## config.mk

```make
export PLATFORM = asap7
export DESIGN_NAME = quadrature_encoder_emulator
export DESIGN_NICKNAME = d
export VERILOG_FILES = /design/src/rtl/quadrature_encoder_emulator.sv
export SDC_FILE = /design/constraint.sdc
export NUM_CORES = 1
export LEC_CHECK = 0
export BUFFER_PORTS_ARGS = -buffer_cell BUFx2_ASAP7_75t_R
export CAP_MARGIN = 10
export CORE_MARGIN = 2
export CORE_UTILIZATION = 30
export CORNER = BC
export CTS_CLUSTER_SIZE = 25
export DETAILED_ROUTE_END_ITERATION = 10
export SLEW_MARGIN = 0
export SYNTH_ARGS = -nofsm -noshare
export SYNTH_HDL_FRONTEND = slang
export SYNTH_SLANG_ARGS = --single-unit
```

## constraint.sdc

```tcl
# times in ps, capacitances in fF
create_clock -name clk -period 1765 [get_ports clk]
set_input_delay 441.25 -clock clk [delete_from_list [all_inputs] [get_ports clk]]
set_output_delay 441.25 -clock clk [all_outputs]
set_load 3 [all_outputs]
```

## src/rtl/quadrature_encoder_emulator.sv

```systemverilog
// Quadrature encoder emulator: phase accumulator turns a signed RPM setpoint into A/B edges,
// a Step strobe and a signed position count. Define ENCODER_INDEX_EN for the once-per-rev Index.
module quadrature_encoder_emulator #(
  parameter int unsigned CLK_FREQ_HZ    = 50_000_000,
  parameter int unsigned COUNTS_PER_REV = 38400
) (
  input  logic               clk,
  input  logic               reset,
  input  logic               Enable,
  input  logic signed [15:0] RPM_Setpoint,
  output logic               Encoder_A,
  output logic               Encoder_B,
  output logic               Index,
  output logic               Step,
  output logic signed [32:0] count
);

  localparam logic [39:0] Mod     = 40'(CLK_FREQ_HZ) * 40'd60;
  localparam logic [47:0] ModWide = 48'(Mod);

  // Encoded as {A,B} so the state register drives the outputs directly.
  typedef enum logic [1:0] {
    StS0 = 2'b00,
    StS1 = 2'b10,
    StS2 = 2'b11,
    StS3 = 2'b01
  } quad_state_e;

  logic signed [15:0] rpm_q;
  logic               en_q;
  logic [39:0]        acc_q, acc_d;
  quad_state_e        state_q, state_d;
  logic               step_q;
  logic signed [32:0] count_q, count_d;

  logic [16:0] mag;
  logic        dir;
  logic [47:0] prod;
  logic [39:0] inc;
  logic [39:0] sum;
  logic        active;
  logic        step_now;

  always_comb begin
    mag      = rpm_q[15] ? (17'd0 - {1'b1, rpm_q}) : {1'b0, rpm_q};
    dir      = ~rpm_q[15];
    prod     = 48'(mag) * 48'(COUNTS_PER_REV);
    // Clamping to Mod caps the output at one edge per clock.
    inc      = (prod >= ModWide) ? Mod : prod[39:0];
    sum      = acc_q + inc;
    active   = en_q && (mag != 17'd0);
    step_now = active && (sum >= Mod);
  end

  always_comb begin
    acc_d   = acc_q;
    state_d = state_q;
    count_d = count_q;
    if (active) begin
      acc_d = step_now ? (sum - Mod) : sum;
    end
    if (step_now) begin
      unique case (state_q)
        StS0: state_d = dir ? StS1 : StS3;
        StS1: state_d = dir ? StS2 : StS0;
        StS2: state_d = dir ? StS3 : StS1;
        StS3: state_d = dir ? StS0 : StS2;
      endcase
      count_d = dir ? (count_q + 33'sd1) : (count_q - 33'sd1);
    end
  end

  always_ff @(posedge clk or posedge reset) begin
    if (reset) begin
      rpm_q   <= '0;
      en_q    <= 1'b0;
      acc_q   <= '0;
      state_q <= StS0;
      step_q  <= 1'b0;
      count_q <= '0;
    end else begin
      rpm_q   <= RPM_Setpoint;
      en_q    <= Enable;
      acc_q   <= acc_d;
      state_q <= state_d;
      step_q  <= step_now;
      count_q <= count_d;
    end
  end

  assign Encoder_A = state_q[1];
  assign Encoder_B = state_q[0];
  assign Step      = step_q;
  assign count     = count_q;

`ifdef ENCODER_INDEX_EN
  localparam int unsigned RevW = (COUNTS_PER_REV > 1) ? $clog2(COUNTS_PER_REV) : 1;
  localparam logic [RevW-1:0] RevMax = RevW'(COUNTS_PER_REV - 1);

  logic [RevW-1:0] rev_pos_q, rev_pos_d;

  always_comb begin
    rev_pos_d = rev_pos_q;
    if (step_now) begin
      if (dir) begin
        rev_pos_d = (rev_pos_q == RevMax) ? '0 : rev_pos_q + 1'b1;
      end else begin
        rev_pos_d = (rev_pos_q == '0) ? RevMax : rev_pos_q - 1'b1;
      end
    end
  end

  always_ff @(posedge clk or posedge reset) begin
    if (reset) begin
      rev_pos_q <= '0;
    end else begin
      rev_pos_q <= rev_pos_d;
    end
  end

  assign Index = (rev_pos_q == '0);
`else
  assign Index = 1'b0;
`endif

endmodule

```

==> insert_results.sql, run 1 <==
INSERT INTO impl_metrics (metric_group, metric, value, unit) VALUES
('sta', 'post-route-worst-setup-slack', '785', 'ps'),
('worst_setup_path', 'worstSetupEndpointType', 'flip-flop', ''),
('cts', 'postCtsHoldBufs', '0', ''),
('worst_setup_path', 'r2r_start', 'rpm_q[15]', ''),
('worst_setup_path', 'timing.reg2reg.setup_slack', '785', 'ps'),
('worst_setup_path', 'reg2reg_to', 'count[31]', ''),
('placement', 'place_ws', '824', 'ps'),
('yosys', 'synth_top_flop_cell', 'DFFASRHQNx1_ASAP7_75t_R', ''),
('layout', 'layout-drive-gt1-share', '36.7', '%'),
('cts', 'post_cts.resized_instances', '0', ''),
('cts', 'h_tree_level_count', '3', ''),
('global_routing', 'grt_pass1_vias', '10900', ''),
('yosys', 'post_synth_most_frequent_cells', 'XNOR2x2_ASAP7_75t_R (108), INVx1_ASAP7_75t_R (95), AO21x1_ASAP7_75t_R (85)', ''),
('cts', 'tritoncts', 'done', ''),
('worst_setup_path', 'crit_path_arrival_time', '1010', 'ps'),
('worst_setup_path', 'critPathCapture', 'count[31]', ''),
('route', 'dr_wl_m3', '1820', 'microns'),
('layout', 'syn2layout_area_growth', '6.01', '%'),
('route', 'post_detailed_route_wirelength_per_cell', '2.23', 'microns'),
('worst_setup_path', 'critical_path.n_buffers_inverters', '3', ''),
('cts', 'clock_latency', '46', 'ps'),
('floorplanning', 'die_wd', '27.3', 'microns'),
('layout', 'layout.cell_area.non_filler', '173', 'sq um'),
('sta', 'worst_slew_pin_slew', '248', 'ps'),
('sta', 'maxClockFrequency', '1020', 'MHz'),
('yosys', 'yosys.area.top_type_share', '19.5', '%'),
('yosys', 'yosys.area_share.simple', '27.9', '%'),
('yosys', 'async_reset_ff_share', '100', '%'),
('layout', 'layout.core_utilization', '32.4', '%'),
('yosys', 'netlist_area', '163', 'sq um'),
('route', 'num_vias', '11900', ''),
('worst_setup_path', 'cell_class_contributing_the_biggest_share_of_worst_path_delay', 'compound AO/OA/AOI/OAI gates', ''),
('worst_setup_path', 'worstSetupPathDepth', '21', ''),
('yosys', 'synthCells', '1286', ''),
('route', 'drt_pre_antenna_iters', '4', ''),
('worst_setup_path', 'worst-path-max-fanout', '65', ''),
('route', 'antenna_violating_nets_post_route', '0', ''),
('floorplanning', 'ioPinCount', '56', ''),
('floorplanning', 'dieArea', '745', 'sq um'),
('yosys', 'post-synth-top-area-cell', 'DFFASRHQNx1_ASAP7_75t_R', ''),
('route', 'vias_per_cell', '7.75', ''),
('yosys', 'synthTopCellsByArea', 'DFFASRHQNx1_ASAP7_75t_R (20%), XNOR2x2_ASAP7_75t_R (11%), AO21x1_ASAP7_75t_R (4.6%), AND3x1_ASAP7_75t_R (4.5%), OA21x2_ASAP7_75t_R (4.1%)', ''),
('floorplanning', 'row_count', '85', ''),
('cts', 'cts-root-to-sink-buffers', '2', ''),
('global_routing', 'wire_length_of_the_first_global_routing_pass', '5400', 'microns'),
('route', 'route.detailed.drc', '0', ''),
('layout', 'filler_cells', '2512', ''),
('global_routing', 'maximum_number_of_pins_on_one_net_before_global_route_repair', '69', ''),
('sta', 'timing.clock.skew', '4.15', 'ps'),
('run', 'max_cap_violations', '0', ''),
('sta', 'grt_setup_unrepaired', 'no', ''),
('cts', 'number_of_buffers_created_by_cts', '9', ''),
('worst_setup_path', 'cp_startpoint', 'rpm_q[15]', ''),
('yosys', 'synth.ff_latch_count', '84', ''),
('worst_setup_path', 'timing.setup.critical_path_class', 'reg -> reg', ''),
('cts', 'clk_pin_slew_worst_paths', '16', 'ps'),
('sta', 'final_max_slew_viol_count', '0', ''),
('sta', 'final_min_period_over_clock_period', '55.5', '%'),
('worst_setup_path', 'ff2ff_path_depth', '21', ''),
('yosys', 'synthDistinctLibCells', '50', ''),
('outcome', 'outcome', 'complete, no violations', ''),
('worst_hold_path', 'hold_class', 'reg -> reg', ''),
('sta', 'timing.slew.headroom', '22.6', '%'),
('route', 'drt-initial-drc-count', '321', ''),
('yosys', 'number_of_warnings_issued_by_yosys', '1', ''),
('worst_setup_path', 'cp_cell_sequence', 'BUFx3, INVx1, OAI21x1, XNOR2x2, FAx1, FAx1, OA21x2, AO21x1, INVx1, NOR3x1, AO221x1, XOR2x2, OR4x1, OR2x2, AO221x1, AO211x2, AO21x2, AO211x2, OR4x2, OA211x2, XNOR2x1', ''),
('cts', 'cts.sink_count', '84', ''),
('yosys', 'post_synth_xor_area_fraction', '15.9', '%'),
('yosys', 'dominant_combinational_cell_family_by_area_after_synthesis', 'simple AND/OR/NAND/NOR gates', ''),
('floorplanning', 'start_util', '30.6', '%'),
('cts', 'post_cts.repair.setup_buffers', '0', '');
## registers in the layout (all words and copies together), names as in the netlist
name     count
count       33
rpm_q       16
acc_q       31
en_q         1
Step         1
state_q      2
## worst register-to-register path: cells and delay by family (launching register included)
kind                     cells  stage delay, ps
AND/OR/NAND/NOR              4             162
buffers and inverters        3             181
flip-flops                   1              97
AO/OA/AOI/OAI                9             292
adder cells (fa/ha/maj)      2             173
XOR/XNOR                     3              61
## worst min path at each step
stage          startpoint   endpoint  cells past startpoint
6_report        count[32]  count[32]                      1
5_1_grt         count[32]  count[32]                      1
4_1_cts         count[32]  count[32]                      1
3_5_place_dp    count[32]  count[32]                      1
3_3_place_gp    count[32]  count[32]                      1
2_1_floorplan   count[32]  count[32]                      1
## layout by cell type (no fill, tap or decap), types with 13 or more instances in the layout
master                   Yosys  routed
OAI21x1_ASAP7_75t_R         21      21
AOI21x1_ASAP7_75t_R         23      23
OA211x2_ASAP7_75t_R         45      45
MAJx2_ASAP7_75t_R           18      18
FAx1_ASAP7_75t_R            23      23
AND4x1_ASAP7_75t_R          44      44
TIEHIx1_ASAP7_75t_R          1      84
XOR2x2_ASAP7_75t_R          38      38
AOI211x1_ASAP7_75t_R        14      14
NOR2x1_ASAP7_75t_R          58      58
BUFx2_ASAP7_75t_R           69      54
XNOR2x1_ASAP7_75t_R         14      14
AND2x2_ASAP7_75t_R          60      60
AO21x1_ASAP7_75t_R          85      85
DFFASRHQNx1_ASAP7_75t_R     84      84
NAND2x1_ASAP7_75t_R         69      69
OA21x2_ASAP7_75t_R          65      65
INVx1_ASAP7_75t_R           95      94
OR2x2_ASAP7_75t_R           33      33
AND3x1_ASAP7_75t_R          84      84
OR3x1_ASAP7_75t_R           54      54
XNOR2x2_ASAP7_75t_R        108     108
AO31x2_ASAP7_75t_R          13      13
OA31x2_ASAP7_75t_R          13      13
OR4x1_ASAP7_75t_R           40      40
## cells by family after synthesis
family | after synthesis
simple gates | 481
compound gates | 337
buf+inv | 181
xor+xnor | 160
flops | 84
fa+ha+maj | 41
other cells | 2
## through the flow
stage	hold slack (ps)	std cells
2_1_floorplan	38.3	1369
5_1_grt	41.8	1534
4_1_cts	40.2	1534
6_report	40.4	1534
3_3_place_gp	39.6	1518
3_5_place_dp	39.9	1518
## layout make-up
type                       instances  area (sq um)  share of cell area [%]
timing repair buffer              60          4.46                    2.58
clock buffer                       9          1.57                   0.912
inverter                         100          4.52                    2.62
multi-input combinational       1019           120                    69.5
tie                               85          3.72                    2.15
tap                              170          4.96                    2.87
sequential                        84          31.8                    18.4
clock inverter                     7          1.63                   0.946
## routing by layer
metal / GRT usage [%] / share of wire, %
M3: 12.1 / 53
M5: 1.26 / 2.4
M4: 0.749 / 4.5
M2: 12.1 / 40
M6: 0 / 0
M7: 0 / 0
Power of run 1 is left out: the tool's default activity adds up to more than one toggle a clock period on the data nets, which glitch-free logic cannot reach.
==> inputs of run 2 (changes only) <==
==> constraint.sdc (replaced) <==
# times in ps, capacitances in fF
create_clock -name clk -period 1005 [get_ports clk]
set_input_delay 251.25 -clock clk [delete_from_list [all_inputs] [get_ports clk]]
set_output_delay 251.25 -clock clk [all_outputs]
set_load 3 [all_outputs]
==> run 2 against run 1 <==
Effect of this change: fmax is 11% higher; core utilization increased by 0.082 points; clock-buffer cell count increased by 2; worst setup slack got worse by 670 ps; global-route usage decreased by 0.075 points; cell count up 0.33%; sequential cell count unchanged; hold slack improved by 0.79 ps; critical endpoint is now acc_q[14].
==> insert_results.sql, run 2 (synthesized netlist as in run 1, its figures left out) <==
INSERT INTO impl_metrics (metric_group, metric, value, unit) VALUES
('run', 'max_cap_violations', '0', ''),
('cts', 'cts_root_buffer', 'BUFx8_ASAP7_75t_R', ''),
('route', 'antenna_violating_nets_post_route', '0', ''),
('layout', 'layout-drive-gt1-share', '36.9', '%'),
('sta', 'post-route-worst-setup-slack', '120', 'ps'),
('layout', 'final_net_count', '1406', ''),
('layout', 'final_cell_mix', 'XNOR2x2_ASAP7_75t_R (108), INVx1_ASAP7_75t_R (94), AO21x1_ASAP7_75t_R (85)', ''),
('route', 'drt_pre_antenna_iters', '4', ''),
('floorplanning', 'vertical_extent_of_the_die', '27.3', 'microns'),
('worst_setup_path', 'worst-path-max-fanout', '34', ''),
('route', 'drt-initial-drc-count', '302', ''),
('cts', 'h_tree_level_count', '3', ''),
('global_routing', 'grt_pass1_vias', '10800', ''),
('sta', 'timing.final.crit_period', '885', 'ps'),
('sta', 'grt_setup_unrepaired', 'no', ''),
('global_routing', 'maximum_number_of_pins_on_one_net_before_global_route_repair', '69', ''),
('layout', 'layout.cell_area.non_filler', '173', 'sq um'),
('route', 'post_detailed_route_wirelength_per_cell', '2.19', 'microns'),
('placement', 'place_area', '170', 'sq um'),
('outcome', 'outcome', 'complete, no violations', ''),
('global_routing', 'globalRouteOverflowTotal', '0', ''),
('floorplanning', 'start_util', '30.6', '%'),
('placement', 'place_ws', '127', 'ps'),
('cts', 'clock_latency', '45', 'ps'),
('cts', 'number_of_buffers_created_by_cts', '9', ''),
('sta', 'finalHoldViolations', '0', ''),
('cts', 'cts-root-to-sink-buffers', '2', ''),
('route', 'vias_per_cell', '7.75', ''),
('sta', 'maxClockFrequency', '1130', 'MHz'),
('floorplanning', 'row_count', '85', ''),
('floorplanning', 'fp.coreArea', '533', 'sq um'),
('worst_setup_path', 'critPathRequiredTime', '1035', 'ps'),
('sta', 'worst_slew_pin_slew', '179', 'ps'),
('floorplanning', 'dieArea', '745', 'sq um'),
('layout', 'max_ffs_per_register', '33', ''),
('cts', 'postCtsHoldBufs', '0', ''),
('worst_setup_path', 'crit_path_arrival_time', '915', 'ps'),
('placement', 'place.detailed.hpwl', '2560', 'microns'),
('placement', 'place.port_buffers', '54', ''),
('layout', 'layout.cells.most_common', 'XNOR2x2_ASAP7_75t_R', ''),
('layout', 'antenna_cells_inserted', '0', ''),
('sta', 'timing.slew.headroom', '43.9', '%'),
('route', 'wirelength', '3370', 'microns'),
('sta', 'setup_viol', '0', ''),
('worst_setup_path', 'timing.setup.critical_path_class', 'reg -> reg', ''),
('global_routing', 'wire_length_of_the_first_global_routing_pass', '5350', 'microns'),
('cts', 'tritoncts', 'done', ''),
('cts', 'post_cts.repair.setup_buffers', '0', ''),
('sta', 'setup_tns', '0', 'ps'),
('cts', 'cts.sink_count', '84', ''),
('worst_hold_path', 'hold_class', 'reg -> reg', ''),
('placement', 'gpl.final_weighted_congestion', '0.552', ''),
('route', 'num_vias', '11900', ''),
('cts', 'clk_pin_slew_worst_paths', '15', 'ps'),
('worst_setup_path', 'worstSetupEndpointType', 'flip-flop', ''),
('sta', 'final_max_slew_viol_count', '0', ''),
('floorplanning', 'ioPinCount', '56', ''),
('worst_setup_path', 'critical_path.startpoint_type', 'flip-flop', ''),
('cts', 'post_cts.resized_instances', '0', ''),
('route', 'route.detailed.drc', '0', ''),
('sta', 'timing.clock.skew', '3.96', 'ps'),
('sta', 'final_min_period_over_clock_period', '88.1', '%'),
('floorplanning', 'die_wd', '27.3', 'microns'),
('layout', 'syn2layout_area_growth', '6.27', '%'),
('global_routing', 'global_routing_usage_summed_across_all_routing_layers', '5.39', '%');
[run 2: layout make-up]
class                      instances  area (sq um)
clock buffer                      11          2.04
inverter                         100          4.52
multi-input combinational       1019           120
fill                            2504           360
clock inverter                     5          1.17
tie                               85          3.72
sequential                        84          31.8
tap                              170          4.96
timing repair buffer              65          4.90
[run 2: through the flow]
stage / instances / utilization (%) / hold slack (ps)
5_1_grt: 1539 / 32.5 / 43.5
4_1_cts: 1539 / 32.5 / 41.3
3_3_place_gp: 1523 / 31.9 / 39.4
6_report: 1539 / 32.5 / 41.2
2_1_floorplan: 1369 / - / 38.3
3_5_place_dp: 1523 / 31.9 / 40.9
[run 2: per-layer routing]
layer	track usage [%]	share of wire (%)	wire, microns
M2	12.1	40	1330
M3	11.6	53	1770
M4	0.946	5.1	173
M5	1.34	2.6	87
M6	0	0	0
M7	0	0	0
[run 2: path summary, 6_finish.rpt]
kind | end | slack, ps | start | cells past startpoint
max in group asynchronous | rpm_q[12] | 679 | reset | 3
min reg2reg | count[32] | 41 | count[32] | 1
min in group asynchronous | count[23] | 220 | reset | 2
max | acc_q[14] | 120 | rpm_q[4] | 26
max reg2reg | acc_q[14] | 120 | rpm_q[4] | 26
min | count[32] | 41 | count[32] | 1
[run 2: critical path, stage by stage (launching register included)]
cell and delay, ps:
DFFASRHQNx1_ASAP7_75t_R 78, AND5x1_ASAP7_75t_R 40, OR2x2_ASAP7_75t_R 19, XOR2x2_ASAP7_75t_R 28, INVx1_ASAP7_75t_R 20, FAx1_ASAP7_75t_R 49, XNOR2x2_ASAP7_75t_R 33, FAx1_ASAP7_75t_R 62
NAND2x1_ASAP7_75t_R 47, AO21x1_ASAP7_75t_R 21, AO21x1_ASAP7_75t_R 17, OA21x2_ASAP7_75t_R 20, OA21x2_ASAP7_75t_R 19, OA21x2_ASAP7_75t_R 20, XNOR2x2_ASAP7_75t_R 30, XOR2x2_ASAP7_75t_R 30
AND4x1_ASAP7_75t_R 24, AND4x1_ASAP7_75t_R 29, OR2x2_ASAP7_75t_R 19, AND4x1_ASAP7_75t_R 20, OR3x1_ASAP7_75t_R 17, XNOR2x2_ASAP7_75t_R 32, AO211x2_ASAP7_75t_R 22, OR4x2_ASAP7_75t_R 63
BUFx3_ASAP7_75t_R 46, NAND3x1_ASAP7_75t_R 25, AND4x1_ASAP7_75t_R 24
Power of run 2 is left out for the same reason.
